`src/rtl/game_flow_ctrl.sv`:
```
// game_flow_ctrl: IDLE/PLAY/PAUSE/FINISH sequencing, game tick divider,
// remaining-time countdown, saturating BCD score and the Row1 display cells.
module game_flow_ctrl #(
  parameter int TICK_DIV     = 100000000,
  parameter int GAME_TICKS   = 15,
  parameter int SCORE_DIGITS = 4,
  parameter int COLS         = 8,
  parameter int CELL_W       = 5,
  parameter int DARK_IDX     = 31
) (
  input  logic                      clk,
  input  logic                      rst,
  input  logic                      en,
  input  logic                      pause_btn,
  input  logic                      hit_valid,
  input  logic [3:0]                hit_points,
  output logic [1:0]                state,
  output logic                      playing,
  output logic                      game_tick,
  output logic [6:0]                time_left,
  output logic [4*SCORE_DIGITS-1:0] score_bcd,
  output logic [COLS*CELL_W-1:0]    ScoreRow,
  output logic                      finished,
  output logic                      finish_pulse
);

  localparam int CNT_W   = $clog2(TICK_DIV);
  localparam int SCORE_W = 4 * SCORE_DIGITS;
  localparam int ROW_W   = COLS * CELL_W;

  localparam logic [CNT_W-1:0]   CNT_MAX   = CNT_W'(TICK_DIV - 1);
  localparam logic [6:0]         TL_LOAD   = 7'(GAME_TICKS);
  localparam logic [SCORE_W-1:0] ALL_NINES = {SCORE_DIGITS{4'h9}};

  typedef enum logic [1:0] {
    ST_IDLE   = 2'd0,
    ST_PLAY   = 2'd1,
    ST_PAUSE  = 2'd2,
    ST_FINISH = 2'd3
  } state_t;

  state_t             cur_st, nxt_st;
  logic               en_q, pause_q;
  logic               en_rise, pause_rise;
  logic               reload;
  logic               count_en, cnt_at_max, last_tick;
  logic [CNT_W-1:0]   cnt;
  logic [SCORE_W-1:0] score_q, score_add, digit_acc;
  logic [4:0]         digit_sum;
  logic [3:0]         carry;

  // Builds one display row: time-left digits in cells 0/1, score digits in the
  // rightmost cells (MS digit leftmost), everything else blank. Idle hides score.
  function automatic logic [ROW_W-1:0] compose_row(input logic               idle,
                                                   input logic [6:0]         tl,
                                                   input logic [SCORE_W-1:0] sc);
    logic [ROW_W-1:0] row;
    logic [6:0]       tens, units;
    row   = {COLS{CELL_W'(DARK_IDX)}};
    tens  = tl / 7'd10;
    units = tl % 7'd10;
    row[ROW_W-CELL_W   +: CELL_W] = CELL_W'(tens);
    row[ROW_W-2*CELL_W +: CELL_W] = CELL_W'(units);
    if (!idle) begin
      for (int d = 0; d < SCORE_DIGITS; d++) begin
        row[d*CELL_W +: CELL_W] = CELL_W'(sc[4*d +: 4]);
      end
    end
    return row;
  endfunction

  assign en_rise    = en & ~en_q;
  assign pause_rise = pause_btn & ~pause_q;

  // Restart and pause pre-empt counting: the cycle they act on neither advances
  // the divider nor scores, so a tick due on that cycle fires once play resumes.
  assign count_en   = (cur_st == ST_PLAY) & ~en_rise & ~pause_rise;
  assign cnt_at_max = (cnt == CNT_MAX);
  assign game_tick  = count_en & cnt_at_max;
  assign last_tick  = game_tick & (time_left == 7'd1);

  assign state     = cur_st;
  assign playing   = (cur_st == ST_PLAY);
  assign finished  = (cur_st == ST_FINISH);
  assign score_bcd = score_q;

  // Input edge-detect history.
  always_ff @(posedge clk or negedge rst) begin
    // NOTE: sequential state uses non-blocking assignments so every register
    // samples pre-edge values regardless of block ordering.
    if (!rst) begin
      // Reset high so a button already held through reset does not register.
      en_q    <= 1'b1;
      pause_q <= 1'b1;
    end else begin
      en_q    <= en;
      pause_q <= pause_btn;
    end
  end

  // State register.
  always_ff @(posedge clk or negedge rst) begin
    if (!rst) cur_st <= ST_IDLE;
    else      cur_st <= nxt_st;
  end

  // Next-state and reload decode; en_rise beats pause_rise beats tick.
  always_comb begin
    // NOTE: defaults first so no path leaves an output unassigned (no latches).
    nxt_st = cur_st;
    reload = 1'b0;
    unique case (cur_st)
      ST_IDLE: begin
        if (en_rise) begin
          nxt_st = ST_PLAY;
          reload = 1'b1;
        end
      end
      ST_PLAY: begin
        if (en_rise) begin
          nxt_st = ST_PLAY;
          reload = 1'b1;
        end else if (pause_rise) begin
          nxt_st = ST_PAUSE;
        end else if (last_tick) begin
          nxt_st = ST_FINISH;
        end
      end
      ST_PAUSE: begin
        if (en_rise) begin
          nxt_st = ST_PLAY;
          reload = 1'b1;
        end else if (pause_rise) begin
          nxt_st = ST_PLAY;
        end
      end
      ST_FINISH: begin
        if (en_rise) begin
          nxt_st = ST_PLAY;
          reload = 1'b1;
        end
      end
      default: nxt_st = ST_IDLE;
    endcase
  end

  // BCD add of the clamped hit value with digit-to-digit carry; saturate on overflow.
  always_comb begin
    // NOTE: blocking assignments here let carry ripple through the loop in order.
    digit_acc = '0;
    digit_sum = '0;
    carry     = (hit_points > 4'd9) ? 4'd9 : hit_points;
    for (int i = 0; i < SCORE_DIGITS; i++) begin
      digit_sum = 5'(score_q[4*i +: 4]) + 5'(carry);
      if (digit_sum > 5'd9) begin
        digit_acc[4*i +: 4] = 4'(digit_sum - 5'd10);
        carry               = 4'd1;
      end else begin
        digit_acc[4*i +: 4] = digit_sum[3:0];
        carry               = 4'd0;
      end
    end
    score_add = (carry != 4'd0) ? ALL_NINES : digit_acc;
  end

  // Divider, countdown and score; reload wins over any same-cycle tick or hit.
  always_ff @(posedge clk or negedge rst) begin
    if (!rst) begin
      cnt       <= '0;
      time_left <= TL_LOAD;
      score_q   <= '0;
    end else if (reload) begin
      cnt       <= '0;
      time_left <= TL_LOAD;
      score_q   <= '0;
    end else if (count_en) begin
      cnt <= cnt_at_max ? '0 : cnt + CNT_W'(1);
      if (cnt_at_max) time_left <= time_left - 7'd1;
      if (hit_valid)  score_q   <= score_add;
    end
  end

  // One-cycle flag on the first FINISH cycle.
  always_ff @(posedge clk or negedge rst) begin
    if (!rst) finish_pulse <= 1'b0;
    else      finish_pulse <= last_tick;
  end

  // Display row, registered one cycle behind its sources.
  always_ff @(posedge clk or negedge rst) begin
    if (!rst) ScoreRow <= compose_row(1'b1, TL_LOAD, '0);
    else      ScoreRow <= compose_row(cur_st == ST_IDLE, time_left, score_q);
  end

endmodule

```
`config.mk`:
```
export PLATFORM = ihp-sg13g2
export DESIGN_NAME = game_flow_ctrl
export DESIGN_NICKNAME = d
export VERILOG_FILES = /design/src/rtl/game_flow_ctrl.sv
export SDC_FILE = /design/constraint.sdc
export NUM_CORES = 1
export LEC_CHECK = 0
export BUFFER_PORTS_ARGS = -buffer_cell sg13g2_buf_2
export CAP_MARGIN = 25
export CORE_UTILIZATION = 35
export DETAILED_ROUTE_END_ITERATION = 7
export GPL_ROUTABILITY_DRIVEN = 0
export PLACE_DENSITY = 0.61
export RECOVER_POWER = 25
export SYNTH_ARGS = -nofsm -noshare
export SYNTH_HDL_FRONTEND = slang
export SYNTH_SLANG_ARGS = --single-unit
```
`constraint.sdc`:
```
create_clock -name clk -period 2.1 [get_ports clk]
set_clock_uncertainty 0.1 [all_clocks]
set_input_delay 0.21 -clock clk [delete_from_list [all_inputs] [get_ports clk]]
set_output_delay 0.21 -clock clk [all_outputs]
set_load 0.01 [all_outputs]
```
`ihp-sg13g2_excerpts/config.mk`:
```
# Some lines of ihp-sg13g2/config.mk
# The design's config.mk overrides what is set with ?=.
export DONT_USE_CELLS += \
sg13g2_lgcp_1 \
sg13g2_sighold \
sg13g2_slgcp_1 \
sg13g2_dfrbp_2
export IO_PLACER_V ?= Metal2
export IO_PLACER_H ?= Metal3
export MIN_ROUTING_LAYER    ?= Metal2
export MAX_ROUTING_LAYER    ?= Metal5
```
`ihp-sg13g2_excerpts/tech.lef`:
```
# Some lines of ihp-sg13g2/lef/sg13g2_tech.lef
LAYER Metal2
  TYPE ROUTING ;
  DIRECTION VERTICAL ;
  PITCH 0.48 ;
  WIDTH 0.20 ;
END Metal2
LAYER Metal3
  TYPE ROUTING ;
  DIRECTION HORIZONTAL ;
  PITCH 0.42 ;
  WIDTH 0.20 ;
END Metal3
LAYER Metal4
  TYPE ROUTING ;
  DIRECTION VERTICAL ;
  PITCH 0.48 ;
  WIDTH 0.20 ;
END Metal4
LAYER Metal5
  TYPE ROUTING ;
  DIRECTION HORIZONTAL ;
  PITCH 0.42 ;
  WIDTH 0.20 ;
END Metal5
# Some lines of ihp-sg13g2/lef/sg13g2_stdcell.lef
SITE CoreSite
  CLASS CORE ;
  SIZE 0.48 BY 3.78 ;
END CoreSite
```
`ihp-sg13g2_excerpts/setRC.tcl`:
```
# Some lines of ihp-sg13g2/setRC.tcl
# kohm/um and pF/um, for estimates until the routed wires are extracted.
set_layer_rc -layer Metal2 -resistance 2.53519E-03 -capacitance 1.69121E-04
set_layer_rc -layer Metal3 -resistance 1.54329E-03 -capacitance 1.82832E-04
set_layer_rc -layer Metal4 -resistance 6.31424E-04 -capacitance 1.66454E-04
set_layer_rc -layer Metal5 -resistance 6.84051E-04 -capacitance 8.57431E-05
set_wire_rc -signal -resistance 2.07259E-03 -capacitance 1.73072E-04
set_wire_rc -clock -resistance 2.48603E-03 -capacitance 1.44812E-04
```
`ihp-sg13g2_excerpts/cells.lib`:
```
/* An excerpt, not the whole library; the values are those that the flow read. Cells: for some kinds
   of gate, the type with the most total area after synthesis of run 1. Some cells of the worst
   setup path after synthesis of run 1 are included. Some of that path's arcs have their delay
   table, with only the index points near the path's slews and loads. Of an arc's conditions, only
   those that set its delay on the path are kept. Other cells, attributes and tables are omitted. */
/* ihp-sg13g2/lib/sg13g2_stdcell_typ_1p20V_25C.lib */
library (sg13g2_stdcell_typ_1p20V_25C) {
  delay_model : table_lookup;
  capacitive_load_unit (1,pf);
  leakage_power_unit : "1pW";
  time_unit : "1ns";
  voltage_unit : "1V";
  nom_temperature : 25;
  nom_voltage : 1.2;
  operating_conditions (sg13g2_stdcell_typ_1p20V_25C) {
    process : 1;
    temperature : 25;
    voltage : 1.2;
  }
  lu_table_template (TIMING_DELAY_7x7ds1) {
    variable_1 : input_net_transition;
    variable_2 : total_output_net_capacitance;
  }
  cell (sg13g2_a21o_1) {
    area : 12.7008;
    pin (X) {
      direction : "output";
      function : "((A1*A2)+B1)";
      timing () {
        related_pin : "A1";
        timing_sense : positive_unate;
        timing_type : combinational;
        when : "!B1";
        cell_fall (TIMING_DELAY_7x7ds1) {
          index_1 ("0.0186, 0.0966");
          index_2 ("0.001, 0.0234, 0.039");
          values ( \
            "0.0920313, 0.15567, 0.191379", \
            "0.121914, 0.18623, 0.222115" \
          );
        }
      }
    }
    pin (A1) {
      direction : "input";
      capacitance : 0.00271758;
    }
    pin (A2) {
      direction : "input";
      capacitance : 0.00280734;
    }
    pin (B1) {
      direction : "input";
      capacitance : 0.00263163;
    }
  }
  cell (sg13g2_buf_8) {
    area : 23.5872;
    pin (X) {
      direction : "output";
      function : "A";
      timing () {
        related_pin : "A";
        timing_sense : positive_unate;
        timing_type : combinational;
        cell_fall (TIMING_DELAY_7x7ds1) {
          index_1 ("0.0186, 0.0966");
          index_2 ("0.001, 0.1872, 0.312");
          values ( \
            "0.0630408, 0.128584, 0.164302", \
            "0.100198, 0.166951, 0.202729" \
          );
        }
      }
    }
    pin (A) {
      direction : "input";
      capacitance : 0.00856578;
    }
  }
  cell (sg13g2_dfrbpq_1) {
    area : 48.9888;
    cell_leakage_power : 510.516;
    pin (Q) {
      direction : "output";
      function : "IQ";
    }
    pin (CLK) {
      direction : "input";
      capacitance : 0.00276968;
    }
    pin (D) {
      direction : "input";
      capacitance : 0.00141962;
    }
    pin (RESET_B) {
      direction : "input";
      capacitance : 0.00508666;
    }
    ff (IQ,IQN) {
      clear : "RESET_B'";
      clocked_on : "CLK";
      next_state : "D";
    }
  }
  cell (sg13g2_nor2_1) {
    area : 7.2576;
    cell_leakage_power : 82.9235;
    pin (Y) {
      direction : "output";
      function : "!(A+B)";
    }
    pin (A) {
      direction : "input";
      capacitance : 0.00304068;
    }
    pin (B) {
      direction : "input";
      capacitance : 0.00291906;
    }
  }
  cell (sg13g2_o21ai_1) {
    area : 9.072;
    cell_leakage_power : 126.64;
    pin (Y) {
      direction : "output";
      function : "!((A1+A2)*B1)";
      timing () {
        related_pin : "A1";
        timing_sense : negative_unate;
        timing_type : combinational;
        cell_fall (TIMING_DELAY_7x7ds1) {
          index_1 ("0.0186, 0.0966");
          index_2 ("0.001, 0.0234");
          values ( \
            "0.0463427, 0.141384", \
            "0.0732122, 0.176555" \
          );
        }
      }
    }
    pin (A1) {
      direction : "input";
      capacitance : 0.00337155;
    }
    pin (A2) {
      direction : "input";
      capacitance : 0.0033406;
    }
    pin (B1) {
      direction : "input";
      capacitance : 0.00320963;
    }
  }
  cell (sg13g2_or4_2) {
    area : 16.3296;
    pin (X) {
      direction : "output";
      function : "(A+B+C+D)";
      timing () {
        related_pin : "B";
        timing_sense : positive_unate;
        timing_type : combinational;
        cell_fall (TIMING_DELAY_7x7ds1) {
          index_1 ("0.0186, 0.0966");
          index_2 ("0.001, 0.0468");
          values ( \
            "0.226724, 0.332151", \
            "0.253257, 0.358617" \
          );
        }
      }
    }
    pin (A) {
      direction : "input";
      capacitance : 0.00256792;
    }
    pin (B) {
      direction : "input";
      capacitance : 0.00249513;
    }
    pin (C) {
      direction : "input";
      capacitance : 0.0024635;
    }
    pin (D) {
      direction : "input";
      capacitance : 0.00237806;
    }
  }
}
```
Word level (Yosys, flattened, before mapping)
Index checks and enable logic that the tools add are counted.
{"block": "word_totals", "register_bits": 85, "output_inout_bits": 69, "in_bits": 9, "wordCells": 82}
{"block": "classes", "mux": 29, "reduce_logical": 10, "add_sub_neg": 10, "div": 2, "n_eq_ne": 8, "bitwise_logic": 10, "magnitude_cmp": 5}
{"cell": "27-bit two-way mux", "n": 3}
{"cell": "16-bit two-way mux", "n": 4}
{"cell": "27-bit by 1-bit adder with 27-bit output, second input constant", "n": 1}
{"cell": "27-bit == test, second input constant", "n": 1}
{"cell": "7-bit two-way mux", "n": 3}
{"cell": "5-bit by 4-bit greater-than comparator with 1-bit output, second input constant", "n": 4}
{"cell": "20-bit two-way mux", "n": 1}
{"cell": "4-bit two-way mux", "n": 5}
{"cell": "4-bit subtractor, second input constant", "n": 4}
{"cell": "4-bit by 1-bit adder with 5-bit output", "n": 3}
{"cell": "2-bit two-way mux", "n": 6}
{"cell": "7-bit by 4-bit divider with 7-bit output, second input constant", "n": 1}
{"cell": "7-bit by 1-bit == test with 1-bit output, second input constant", "n": 1}
{"cell": "7-bit by 4-bit remainder unit with 7-bit output, second input constant", "n": 1}
{"cell": "7-bit by 1-bit subtractor with 7-bit output, second input constant", "n": 1}
{"cell": "1-bit bitwise AND", "n": 6}
{"cell": "1-bit two-way mux", "n": 6}
{"cell": "2-bit case mux with 3 select lines", "n": 1}
{"cell": "2-bit nonzero test", "n": 3}
{"cell": "4-bit by 4-bit adder with 5-bit output", "n": 1}
{"cell": "2-bit == test, second input constant", "n": 2}
{"cell": "4-bit greater-than comparator, second input constant", "n": 1}
{"cell": "4-bit by 1-bit inequality test with 1-bit output, second input constant", "n": 1}
{"cell": "1-bit inverter", "n": 4}
{"cell": "9 further kinds", "n": 10}

Depth between registers and ports, before layout
Gate-level depths: netlist of run 1.
{"block": "depth", "ltp_word": 19, "ltp_mapped": 13}

Worst setup path after synthesis of run 1
Ideal clock, no wire load.
{"block": "synth_path", "path_kind": "reg2reg", "from": "reg score_q[0] (netlist: score_bcd[0])", "to": "reg score_q[6] (netlist: score_bcd[6])", "setup_time_ns": 0.124, "arrival_time_ns": 1.526, "path_buffers": 4, "period_less_slack_ns": 1.750, "setup_slack_ns": 0.350, "path_stages_with_launch": 14, "cell_sequence": "dfrbpq_1 > buf_8 > nand3_1 > a21o_1 > buf_4 > nand4_1 > nand3_1 > nor3_2 > o21ai_1 > buf_4 > a21o_1 > buf_8 > or4_2 > a21oi_1"}
{"block": "synth_between", "elab_chain_len": 17, "elab_cells_between_ends": 19, "classes_between": "add/sub: 5; order compare: 4; mux: 9; reduce/logical: 1"}
{"element": "from (decl)", "line_no": "48", "source": "logic [SCORE_W-1:0] score_q, score_add, digit_acc;"}
{"element": "from (signal assigned)", "line_no": "179", "source": "if (hit_valid) score_q <= score_add;"}
{"element": "4-bit by 4-bit adder with 5-bit output (*)", "line_no": "154", "source": "digit_sum = 5'(score_q[4*i +: 4]) + 5'(carry);"}
{"element": "5-bit by 4-bit greater-than comparator with 1-bit output (*)", "line_no": "155", "source": "if (digit_sum > 5'd9) begin"}
{"element": "1-bit two-way mux (*)", "line_no": "155"}
{"element": "4-bit by 1-bit adder with 5-bit output (*)", "line_no": "154"}
{"element": "5-bit by 4-bit greater-than comparator with 1-bit output", "line_no": "155"}
{"element": "1-bit two-way mux", "line_no": "155"}
{"element": "4-bit by 1-bit adder with 5-bit output", "line_no": "154"}
{"element": "5-bit by 4-bit greater-than comparator with 1-bit output", "line_no": "155"}
{"element": "1-bit two-way mux", "line_no": "155"}
{"element": "4-bit by 1-bit adder with 5-bit output", "line_no": "154"}
{"element": "5-bit by 4-bit greater-than comparator with 1-bit output", "line_no": "155"}
{"element": "1-bit two-way mux", "line_no": "155"}
{"element": "4-bit nonzero test", "line_no": "163", "source": "score_add = (carry != 4'd0) ? ALL_NINES : digit_acc;"}
{"element": "16-bit two-way mux (*)", "line_no": "163"}
{"element": "16-bit two-way mux (*)", "line_no": "179"}
{"element": "16-bit two-way mux (*)", "line_no": "176", "source": "end else if (count_en) begin"}
{"element": "16-bit two-way mux (*)", "line_no": "172", "source": "end else if (reload) begin"}
Mark *: on every way between the ends. The rest lies on a longest branch, timed or not. The select of a mux whose other input is x is not followed.
A chain may end at the register's enable or synchronous reset.

Worst setup path in the final report of run 1
{"block": "layout_path", "from": "reg score_q[0] (netlist: score_bcd[0])", "to": "reg score_q[14] (netlist: score_bcd[14])"}
{"block": "layout_between", "elab_chain_len": 17, "elab_cells_between_ends": 19, "classes_between": "add/sub: 5; order compare: 4; mux: 9; reduce/logical: 1"}
{"element": "4-bit by 4-bit adder with 5-bit output (*)", "line_no": "154"}
{"element": "5-bit by 4-bit greater-than comparator with 1-bit output (*)", "line_no": "155"}
{"element": "1-bit two-way mux (*)", "line_no": "155"}
{"element": "4-bit by 1-bit adder with 5-bit output (*)", "line_no": "154"}
{"element": "5-bit by 4-bit greater-than comparator with 1-bit output (*)", "line_no": "155"}
{"element": "1-bit two-way mux (*)", "line_no": "155"}
{"element": "4-bit by 1-bit adder with 5-bit output (*)", "line_no": "154"}
{"element": "5-bit by 4-bit greater-than comparator with 1-bit output (*)", "line_no": "155"}
{"element": "1-bit two-way mux (*)", "line_no": "155"}
{"element": "4-bit by 1-bit adder with 5-bit output (*)", "line_no": "154"}
{"element": "5-bit by 4-bit greater-than comparator with 1-bit output", "line_no": "155"}
{"element": "1-bit two-way mux", "line_no": "155"}
{"element": "4-bit nonzero test", "line_no": "163"}
{"element": "16-bit two-way mux (*)", "line_no": "163"}
{"element": "16-bit two-way mux (*)", "line_no": "179"}
{"element": "16-bit two-way mux (*)", "line_no": "176"}
{"element": "16-bit two-way mux (*)", "line_no": "172"}
Marked as above.

The excerpt's cells in the synthesized netlist of run 1
{"cell_type": "dfrbpq_1", "n": 80, "total_area_um2": 3919.1}
{"cell_type": "nor2_1", "n": 93, "total_area_um2": 675.0}
{"cell_type": "o21ai_1", "n": 41, "total_area_um2": 372.0}
{"cell_type": "a21o_1", "n": 14, "total_area_um2": 177.8}
{"cell_type": "buf_8", "n": 6, "total_area_um2": 141.5}
{"cell_type": "or4_2", "n": 1, "total_area_um2": 16.3}
{"cell_type": "types not in the excerpt (31)", "n": 362, "total_area_um2": 3470.5}
{"cell_type": "total", "n": 597, "total_area_um2": 8772.1}

Worst setup path after synthesis of run 1, arc by arc
Ideal clock, no wire load.
{"block": "synth_path_start", "path_kind": "reg2reg", "launch_clock_arrival_ns": 0.0000}
{"cell_type": "dfrbpq_1", "arc": "CLK to Q", "edges": "rise to rise", "input_slew_ns": 0.0000, "load_cap_pF": 0.0187, "arc_delay_ns": 0.1988}
{"cell_type": "buf_8", "arc": "A to X", "edges": "rise to rise", "input_slew_ns": 0.0851, "load_cap_pF": 0.0321, "arc_delay_ns": 0.1005}
{"cell_type": "nand3_1", "arc": "C to Y", "edges": "rise to fall", "input_slew_ns": 0.0323, "load_cap_pF": 0.0088, "arc_delay_ns": 0.1088}
{"cell_type": "a21o_1", "arc": "A2 to X", "edges": "fall to fall", "input_slew_ns": 0.0958, "load_cap_pF": 0.0036, "arc_delay_ns": 0.1389}
{"cell_type": "buf_4", "arc": "A to X", "edges": "fall to fall", "input_slew_ns": 0.0297, "load_cap_pF": 0.0175, "arc_delay_ns": 0.0793}
{"cell_type": "nand4_1", "arc": "C to Y", "edges": "fall to rise", "input_slew_ns": 0.0288, "load_cap_pF": 0.0031, "arc_delay_ns": 0.0437}
{"cell_type": "nand3_1", "arc": "B to Y", "edges": "rise to fall", "input_slew_ns": 0.0484, "load_cap_pF": 0.0081, "arc_delay_ns": 0.1074}
{"cell_type": "nor3_2", "arc": "C to Y", "edges": "fall to rise", "input_slew_ns": 0.0974, "load_cap_pF": 0.0035, "arc_delay_ns": 0.0812}
{"cell_type": "o21ai_1", "arc": "A1 to Y", "edges": "rise to fall", "input_slew_ns": 0.0710, "load_cap_pF": 0.0036, "arc_delay_ns": 0.0758}
{"cell_type": "buf_4", "arc": "A to X", "edges": "fall to fall", "input_slew_ns": 0.0462, "load_cap_pF": 0.0207, "arc_delay_ns": 0.0894}
{"cell_type": "a21o_1", "arc": "A1 to X", "edges": "fall to fall", "input_slew_ns": 0.0316, "load_cap_pF": 0.0084, "arc_delay_ns": 0.1181}
{"cell_type": "buf_8", "arc": "A to X", "edges": "fall to fall", "input_slew_ns": 0.0433, "load_cap_pF": 0.0208, "arc_delay_ns": 0.0818}
{"cell_type": "or4_2", "arc": "B to X", "edges": "fall to fall", "input_slew_ns": 0.0242, "load_cap_pF": 0.0030, "arc_delay_ns": 0.2332}
{"cell_type": "a21oi_1", "arc": "A2 to Y", "edges": "fall to rise", "input_slew_ns": 0.0520, "load_cap_pF": 0.0014, "arc_delay_ns": 0.0694}
{"block": "synth_path_end", "arrival_time_ns": 1.5264, "required_ns": 1.8761, "setup_slack_ns": 0.3497}

==> key figures, run 1 <==
Status
  – Status: finished with violations
  – Violated checks: fanout limit

Logic synthesis
  – Distinct cells, synth: 37
  – Synth top cells by count: nor2_1, dfrbpq_1, inv_1
  – Top cells by area, synth: dfrbpq_1, nor2_1, o21ai_1
  – Synthesized flop and latch total: 80
  – Synth top area share: 44.7%
  – Main synth FF type: dfrbpq_1
  – Count leader, synth: nor2_1
  – Synth warn: 1
  – Sequential-to-total area share from yosys stat: 44.7%
  – Post-synthesis average cell area: 14.7 µm²
  – Synth area leader: dfrbpq_1
  – Cells after Synth: 597
  – Cell area after synthesis: 8770 µm²

Setup path
  – CP arrival: 2010 ps
  – CP max stage delay: 210 ps
  – Crit Path Class: flip-flop to flip-flop
  – CP max stage cell: dfrbpq_2
  – R2R Setup Slk: 170 ps
  – Ordered list of cells on the worst path: buf_2 > nand3_1 > a21o_1 > a21oi_1 > o21ai_1 > nand4_1 > o21ai_1 > buf_1 > nand3_1 > mux2_1 > and3_1
  – Worst setup SP type: flip-flop
  – Crit. Startpoint: score_bcd[0]$_DFFE_PN0P_
  – Critical Path RT: 2180 ps
  – Worst Setup End Kind: flip-flop
  – R2R Path Start: score_bcd[0]$_DFFE_PN0P_
  – Worst-path maximum fanout: 6

Timing
  – Max_slew headroom: 83.7%
  – Final period utilization: 91.9%
  – Slew @ Worst Pin: 409 ps
  – Min Tclk post-route: 1930 ps
  – Hold Fails Final Rpt: 0
  – FMAX: 0.518 GHz
  – Final setup viols: 0
  – PnR worst setup slack: 171 ps
  – Max-fanout violation count: 1
  – Slew Limit Fails: 0

Floorplanning
  – Tap cells: 0
  – Die footprint: 37400 µm²
  – FP Rows: 41
  – Die width: 193 µm
  – Top Ports: 78
  – Height of the die: 193 µm
  – Starting Density: 35.8%
  – CORE AREA: 24500 µm²

Cells and area
  – Ant diodes: 0
  – Share of cells above drive strength 1: 14.2%
  – Final Util: 41.1%
  – Synthesis-to-finish area growth: 14.6%
  – Nets: 700
  – Final instance area: 10100 µm²

Clock network
  – Total CTS buffers: 17
  – CTS clk-pin slew, worst paths: 30 ps
  – CTS tree: built
  – CTS H-Tree Depth: 4
  – CTS root buf: buf_8
  – Clk sinks: 80
  – CTS Buffer Depth: 2
  – Clock Latency Late Sink: 300 ps

Hold path
  – Min-Delay Path Class: input port to async pin

Pwr
  – Total power: 4.46 mW
  – Pwr Density: 444 nW/µm²
  – Worst vdd ir: 7.67 mV
  – Static Leakage: 952 nW

Place
  – Place WS: 129 ps
  – Dpl hpwl: 13.1 mm
  – IO Port Bufs: 65
  – Placed Area: 9230 µm²

Drt
  – Drt drc: 0
  – Post-route ant nets: 0
  – DR iter-0 viols: 272
  – First drt pass iteration count: 4
  – Detailed-route via count: 4236
  – Via density: 6.15
  – WL final: 16.8 mm
  – Avg WL per Cell: 24.4 µm

GRT
  – Initial antenna violation count: 0
  – Gr usage total: 6.08%
  – Largest net degree at the start of global routing: 17
  – Overflow left after global routing: 0
  – Vias in the first global route: 4238
  – First-pass GRT wire length: 26.6 mm

Run
  – Max Cap Viol: 0
==> flip-flops by register name (all words and copies together), names as in the netlist <==
| register | cells |
|---|---|
| en_q | 1 |
| ScoreRow | 25 |
| pause_q | 1 |
| time_left | 7 |
| score_bcd | 16 |
| state | 2 |
| finish_pulse | 1 |
| cnt | 27 |
==> layout by cell type (no fill, tap or decap), types with 3 or more instances in the layout <==
master / count
a21o_1: 13
a21oi_1: 24
a21oi_2: 4
a221oi_1: 10
a22oi_1: 13
and2_1: 26
and3_1: 5
and4_1: 5
buf_1: 57
buf_16: 16
buf_2: 65
dfrbpq_1: 79
inv_1: 44
mux2_1: 4
nand2_1: 34
nand2b_1: 13
nand3_1: 24
nand3b_1: 3
nand4_1: 17
nor2_1: 93
nor2b_1: 11
nor3_1: 17
nor3_2: 3
nor4_1: 7
o21ai_1: 41
or2_1: 4
tiehi: 10
xnor2_1: 14
xor2_1: 17
==> layer usage <==
| metal | wire, µm | vias up | GRT usage, % |
|---|---|---|---|
| Metal1 | - | 2210 | - |
| Metal2 | 8690 | 1932 | 15.1 |
| Metal3 | 7620 | 94 | 9.75 |
| Metal4 | 484 | 0 | 0.0357 |
| Metal5 | 0 | - | 0 |
==> power by group <==
| group | internal, mW | switching (mW) |
|---|---|---|
| Clock | 1.14 | 0.477 |
| Sequential | 2.22 | 0.0661 |
| Combinational | 0.229 | 0.335 |
==> per-stage QoR <==
stage	instances	hold slack (ps)	TNS [ps]
after CTS	685	23.9	0
after global placement	666	176	0
after global routing	689	101	-19.6
after floorplan	607	143	0
final	689	95.3	0
after detailed placement	666	181	0
==> logic make-up after synthesis <==
group | count (synthesis) | synth area share [%]
XOR/XNOR | 31 | 5.13
flip-flops | 80 | 44.7
AND/OR/NAND/NOR | 270 | 27.0
multiplexers | 4 | 0.827
buffers and inverters | 104 | 9.54
AO/OA/AOI/OAI | 106 | 12.7
other | 2 | 0.165
==> final cells by class <==
| type | instances | area (µm²) |
|---|---|---|
| Clock buffer | 17 | 749 |
| Sequential cell | 80 | 3920 |
| Tie cell | 12 | 87.1 |
| Timing Repair Buffer | 124 | 1040 |
| Inverter | 45 | 247 |
| Multi-Input combinational cell | 411 | 4010 |
| Fill cell | 1534 | 14400 |
==> repair_timing <==
item,CTS,global route
hold buffers,2,0
endpoints found under the setup margin,0,12
gates resized for setup,0,4
setup buffers,0,4
endpoints found under the hold margin,2,0
==> path summary, 6_finish.rpt <==
check	endpoint	cells after the start
min in group clk	score_bcd[3]$_DFFE_PN0P_	3
max in group asynchronous	score_bcd[14]$_DFFE_PN0P_	4
hold / removal	time_left[0]$_DFFE_PN1P_	1
setup reg to reg	score_bcd[14]$_DFFE_PN0P_	11
hold reg to reg	ScoreRow[30]$_DFF_PN1_	0
setup / recovery	score_bcd[14]$_DFFE_PN0P_	11
==> critical path: cells and delay by family, from the launching register on <==
family | cells | cell delay (ps)
buffers and inverters | 2 | 230
AO/OA/AOI/OAI | 4 | 670
AND/OR/NAND/NOR | 4 | 450
flip-flops | 1 | 210
multiplexers | 1 | 160
No activity file was read; power rests on OpenSTA's default activity.
==> run 2: changes to the inputs <==
--- a/config.mk
+++ b/config.mk
@@ -5,7 +5,7 @@
 export SDC_FILE = /design/constraint.sdc
 export NUM_CORES = 1
 export LEC_CHECK = 0
-export BUFFER_PORTS_ARGS = -buffer_cell sg13g2_buf_2
+export BUFFER_PORTS_ARGS = -buffer_cell sg13g2_buf_1
 export CAP_MARGIN = 25
 export CORE_UTILIZATION = 35
 export DETAILED_ROUTE_END_ITERATION = 7
==> run 2 against run 1 <==
Against the previous run:
- the flow still finishes with violations (fanout limit)
- clock-buffer cell count did not move
- largest cell class unchanged
- worst hold slack got worse by 4.2 ps
- flip-flop and latch count did not move
- largest power group unchanged
- via count fell by 1.1%
- register-to-register slack got worse by 20 ps
- design area fell by 1.7%
- power fell by 0.56%
- critical path depth fell by 1
- highest routed layer unchanged
- cell count fell by 0.87%
- critical endpoint is now score_bcd[13]$_DFFE_PN0P_
- sequential power barely moved
==> key figures, run 2 (synthesized netlist as in run 1, its figures left out) <==
Status
  – Status: finished with violations (unchanged)
  – Violated checks: fanout limit (unchanged)

Cells and area
  – Share of cells above drive strength 1: 4.83% (was 14.2%)
  – Synthesis-to-finish area growth: 12.7% (was 14.6%)
  – Commonest non-fill, non-tap cell in the layout: buf_1 (was nor2_1)
  – Largest reg by FF count: cnt (unchanged)
  – Nets: 694 (was 700)
  – Final instance area: 9880 µm² (was 10100 µm²)
  – Most frequent cells in the layout: buf_1, nor2_1, dfrbpq_1 (was nor2_1, dfrbpq_1, buf_2)
  – Largest register FFs: 27 (unchanged)
  – Ant diodes: 0 (unchanged)
  – Post-Layout Cell Count: 683 (was 689)

Place
  – Dpl hpwl: 13.5 mm (was 13.1 mm)
  – Placed Area: 9090 µm² (was 9230 µm²)
  – Post-placement cell count: 663 (was 666)
  – IO Port Bufs: 65 (unchanged)

GRT
  – Gr usage total: 6.13% (was 6.08%)
  – Vias in the first global route: 4135 (was 4238)
  – Initial antenna violation count: 0 (unchanged)
  – Largest net degree at the start of global routing: 17 (unchanged)
  – Overflow left after global routing: 0 (unchanged)
  – First-pass GRT wire length: 26.7 mm (was 26.6 mm)

Clock network
  – Total CTS buffers: 17 (unchanged)
  – CTS Buffer Depth: 2 (unchanged)
  – CTS H-Tree Depth: 4 (unchanged)
  – CTS clk-pin slew, worst paths: 30 ps (about the same)
  – Clock Latency Late Sink: 290 ps (was 300 ps)
  – CTS root buf: buf_8 (unchanged)
  – Clk sinks: 80 (unchanged)
  – CTS tree: built (unchanged)

Pwr
  – Combinational power share: 12.3% (was 12.6%)
  – Internal power: 3.56 mW (was 3.58 mW)
  – Pwr Density: 449 nW/µm² (was 444 nW/µm²)
  – Seq pwr share: 51.4% (was 51.2%)
  – Worst vdd ir: 4.09 mV (was 7.67 mV)
  – Static Leakage: 953 nW (was 952 nW)
  – Clock network power share: 36.3% (was 36.2%)
  – Sw frac: 19.8% (was 19.7%)
  – Total power: 4.44 mW (was 4.46 mW)
  – Psw: 0.880 mW (was 0.879 mW)

Timing
  – FMAX: 0.514 GHz (was 0.518 GHz)
  – Slew Limit Fails: 0 (unchanged)
  – Final period utilization: 92.7% (was 91.9%)
  – Max_slew headroom: 83.3% (was 83.7%)
  – Setup_tns: 0 ps (unchanged)
  – Final hold slack: 91.1 ps (was 95.3 ps)
  – Slew @ Worst Pin: 418 ps (was 409 ps)
  – Hold Fails Final Rpt: 0 (unchanged)
  – Max-fanout violation count: 1 (unchanged)
  – Final setup viols: 0 (unchanged)
  – RSZ-0062 raised after global routing: false
  – Min Tclk post-route: 1950 ps (was 1930 ps)

Hold path
  – Min-Delay Path Class: input port to async pin (unchanged)

Setup path
  – Worst Setup End Kind: flip-flop (unchanged)
  – Critical Path RT: 2170 ps (was 2180 ps)
  – Worst setup SP type: flip-flop (unchanged)
  – Crit Path Class: flip-flop to flip-flop (unchanged)
  – CP arrival: 2020 ps (was 2010 ps)
  – Worst-path maximum fanout: 8 (was 6)

Drt
  – Detailed-route via count: 4191 (was 4236)
  – Avg WL per Cell: 25.1 µm (was 24.4 µm)
  – DR iter-0 viols: 293 (was 272)
  – Drt drc: 0 (unchanged)
  – WL final: 17.1 mm (was 16.8 mm)
  – Via density: 6.14 (was 6.15)
  – First drt pass iteration count: 4 (unchanged)
  – Post-route ant nets: 0 (unchanged)

Floorplanning
  – CORE AREA: 24500 µm² (unchanged)
  – Die width: 193 µm (unchanged)
  – Top Ports: 78 (unchanged)
  – Starting Density: 35.8% (unchanged)
  – FP Rows: 41 (unchanged)
  – Tap cells: 0 (unchanged)
  – Die footprint: 37400 µm² (unchanged)
  – Height of the die: 193 µm (unchanged)

Run
  – Max Cap Viol: 0 (unchanged)
## run 2: repair_timing
action / in CTS / in global routing
endpoints found under the hold margin: 2 / 0
hold buffers: 2 / 0
setup buffers: 0 / 1
gates resized for setup: 0 / 2
endpoints found under the setup margin: 0 / 3
## run 2: layout make-up
type	instances	area [µm²]
clock buffers	17	749
fillers	1558	14600
inverters	45	247
multi-input cells	411	4000
flip-flops and latches	80	3920
tie cells	12	87.1
repair buffers	118	880
## run 2: power by group through the flow
stage	registers, mW	logic (mW)	clock network (mW)
after global placement	2.30	0.542	0
after detailed placement	2.30	0.548	0
final	2.28	0.547	1.61
after global routing	2.29	0.618	1.70
after CTS	2.28	0.553	1.64
after floorplan	2.28	0.406	0
## run 2: routing by layer
| metal | share of wire (%) | wire length, µm | track usage [%] |
|---|---|---|---|
| Metal2 | 53 | 9000 | 15.4 |
| Metal3 | 45 | 7640 | 9.68 |
| Metal4 | 2.8 | 485 | 0.0357 |
| Metal5 | 0 | 0 | 0 |
## run 2: path summary, 6_finish.rpt
| path | slack [ps] | endpoint | start | cells past startpoint |
|---|---|---|---|---|
| max | 150 | score_bcd[13]$_DFFE_PN0P_ | score_bcd[0]$_DFFE_PN0P_ | 10 |
| min | 90 | ScoreRow[30]$_DFF_PN1_ | rst | 1 |
| max reg2reg | 150 | score_bcd[13]$_DFFE_PN0P_ | score_bcd[0]$_DFFE_PN0P_ | 10 |
| min reg2reg | 180 | ScoreRow[30]$_DFF_PN1_ | time_left[0]$_DFFE_PN1P_ | 0 |
| max in group asynchronous | 1240 | score_bcd[0]$_DFFE_PN0P_ | rst | 3 |
| min in group clk | 160 | score_bcd[3]$_DFFE_PN0P_ | hit_valid | 3 |
## run 2: per-stage QoR
| step | util [%] | setup WS [ps] |
|---|---|---|
| 4_1_cts | 40.3 | 143 |
| 6_report | 40.4 | 153 |
| 5_1_grt | 40.4 | 13.5 |
| 2_1_floorplan | - | 350 |
| 3_5_place_dp | 37.1 | 140 |
| 3_3_place_gp | 37.1 | 213 |
## run 2: worst max-delay path, cell delays in order (launching register included)
cell and delay, ps:
dfrbpq_1 270, o21ai_1 130, a21oi_2 150, a21oi_1 110
o21ai_1 140, nand4_1 140, o21ai_1 240, buf_1 170
nand2_1 100, nor4_1 150, a21o_1 120
==> run 3: changes to the inputs <==
--- a/config.mk
+++ b/config.mk
@@ -7,6 +7,7 @@
 export LEC_CHECK = 0
 export BUFFER_PORTS_ARGS = -buffer_cell sg13g2_buf_1
 export CAP_MARGIN = 25
+export CORE_ASPECT_RATIO = 2
 export CORE_UTILIZATION = 35
 export DETAILED_ROUTE_END_ITERATION = 7
 export GPL_ROUTABILITY_DRIVEN = 0
==> run 3 against run 2 <==
Against the previous run:
- the run still ends with fanout limit unresolved
- sequential power is essentially flat
- non-clock buffer count is 2 higher
- clock power about the same
- largest cell class unchanged
- highest routed layer unchanged
==> key figures, run 3 (synthesized netlist as in run 1, its figures left out) <==
Status
  – Status: finished with violations (unchanged)
  – Violated checks: fanout limit (unchanged)

Timing
  – Slew Limit Fails: 0 (unchanged)
  – FMAX: 0.503 GHz (was 0.514 GHz)
  – Max_slew headroom: 82.8% (was 83.3%)
  – Final period utilization: 94.6% (was 92.7%)
  – Max-fanout violation count: 1 (unchanged)
  – Setup_tns: 0 ps (unchanged)
  – RSZ-0062 raised after global routing: false (unchanged)
  – Final setup viols: 0 (unchanged)
  – Min Tclk post-route: 1990 ps (was 1950 ps)
  – Slew @ Worst Pin: 430 ps (was 418 ps)
  – Hold Fails Final Rpt: 0 (unchanged)

Cells and area
  – Most frequent cells in the layout: buf_1, nor2_1, dfrbpq_1 (unchanged)
  – Synthesis-to-finish area growth: 13.0% (was 12.7%)
  – Nets: 696 (was 694)
  – Commonest non-fill, non-tap cell in the layout: buf_1 (unchanged)
  – Ant diodes: 0 (unchanged)
  – Largest reg by FF count: cnt (unchanged)
  – Largest register FFs: 27 (unchanged)
  – Post-Layout Cell Count: 685 (was 683)
  – Fillers: 1564 (was 1558)
  – Final instance area: 9910 µm² (was 9880 µm²)
  – Final Util: 40.6% (was 40.4%)
  – Share of cells above drive strength 1: 4.82% (was 4.83%)

GRT
  – Largest net degree at the start of global routing: 17 (unchanged)
  – Vias in the first global route: 4177 (was 4135)
  – First-pass GRT wire length: 28.9 mm (was 26.7 mm)
  – Gr usage total: 6.78% (was 6.13%)
  – Overflow left after global routing: 0 (unchanged)
  – Initial antenna violation count: 0 (unchanged)

Drt
  – First drt pass iteration count: 5 (was 4)
  – Via density: 6.46 (was 6.14)
  – Drt drc: 0 (unchanged)
  – Metal4 wire len: 1.31 mm (was 485 µm)
  – WL Metal2: 10.5 mm (was 9.00 mm)
  – Avg WL per Cell: 27.0 µm (was 25.1 µm)
  – Post-route ant nets: 0 (unchanged)
  – WL final: 18.5 mm (was 17.1 mm)
  – Detailed-route via count: 4423 (was 4191)
  – DR iter-0 viols: 310 (was 293)
  – Metal3 WL post-DR: 6.73 mm (was 7.64 mm)

Floorplanning
  – Die footprint: 38000 µm² (was 37400 µm²)
  – Starting Density: 35.9% (was 35.8%)
  – Height of the die: 259 µm (was 193 µm)
  – CORE AREA: 24400 µm² (was 24500 µm²)
  – Die width: 147 µm (was 193 µm)
  – Top Ports: 78 (unchanged)
  – Tap cells: 0 (unchanged)
  – FP Rows: 58 (was 41)

Clock network
  – CTS clk-pin slew, worst paths: 30 ps (about the same)
  – Clock Latency Late Sink: 300 ps (was 290 ps)
  – CTS root buf: buf_8 (unchanged)
  – Total CTS buffers: 17 (unchanged)
  – CTS tree: built (unchanged)
  – CTS H-Tree Depth: 4 (unchanged)
  – Clk sinks: 80 (unchanged)
  – CTS Buffer Depth: 2 (unchanged)

Place
  – Post-placement cell count: 665 (was 663)
  – Placed Area: 9120 µm² (was 9090 µm²)
  – Dpl hpwl: 15.0 mm (was 13.5 mm)
  – IO Port Bufs: 65 (unchanged)

Pwr
  – Worst vdd ir: 5.82 mV (was 4.09 mV)
  – Static Leakage: 947 nW (was 953 nW)
  – Total power: 4.47 mW (was 4.44 mW)
  – Pwr Density: 451 nW/µm² (was 449 nW/µm²)

Setup path
  – Worst Setup End Kind: flip-flop (unchanged)
  – Worst-path maximum fanout: 8 (unchanged)
  – Critical Path RT: 2170 ps (about the same)
  – CP arrival: 2060 ps (was 2020 ps)
  – Worst setup SP type: flip-flop (unchanged)
  – Crit Path Class: flip-flop to flip-flop (unchanged)

Hold path
  – Min-Delay Path Class: input port to flip-flop (was input port to async pin)

Run
  – Max Cap Viol: 0 (unchanged)
[run 3: cell types whose count changed in the layout (fill, tap and decap cells not counted), sizes merged]
cell  change
buf       +2
[run 3: timing repair]
action	4_1_cts	5_1_grt
setup buffers	0	1
hold buffers	2	0
setup endpoints to repair	0	2
hold endpoints to repair	2	0
gates resized for setup	0	0
[run 3: metal layers]
metal   track usage, %  vias up  part of all wire [%]
Metal1               -     2223                     -
Metal2            19.9     1999                    57
Metal3            8.40      201                    36
Metal4           0.317        0                   7.1
Metal5               0        -                     0
[run 3: final timing paths]
check	slack (ps)	startpoint	cells past startpoint	to
worst max-delay path	110	score_bcd[0]$_DFFE_PN0P_	10	score_bcd[6]$_DFFE_PN0P_
worst min-delay path	160	hit_valid	4	score_bcd[8]$_DFFE_PN0P_
worst max register to register	110	score_bcd[0]$_DFFE_PN0P_	10	score_bcd[6]$_DFFE_PN0P_
worst min register to register	190	time_left[0]$_DFFE_PN1P_	0	ScoreRow[30]$_DFF_PN1_
max in group asynchronous	1240	rst	3	score_bcd[2]$_DFFE_PN0P_
min in group asynchronous	310	rst	2	cnt[26]$_DFFE_PN0P_
[run 3: where the power goes]
group          internal, mW  switching [mW]  total [mW]
Combinational         0.208           0.360       0.567
Sequential             2.22          0.0739        2.29
Clock                  1.14           0.473        1.61
[run 3: through the flow]
step	hold slack, ps	worst slack (ps)
5_1_grt	171	13.4
4_1_cts	137	108
2_1_floorplan	143	350
3_3_place_gp	176	121
6_report	158	113
3_5_place_dp	187	98.8
[run 3: worst max-delay path: stages, from the launching register on]
cell,delay [ps]
dfrbpq_1,270
nand3_1,160
a21o_1,220
a21oi_1,150
o21ai_1,120
nand4_1,70
o21ai_1,100
a221oi_1,350
buf_8,180
a22oi_1,60
a21oi_1,80
[run 3: final cells by class]
class	count	area [µm²]	share of cell area (%)
sequential	80	3920	39.5
multi-input combinational	411	4000	40.4
inverter	45	247	2.49
clock buffer	17	749	7.56
timing repair buffer	120	909	9.17
tie	12	87.1	0.878
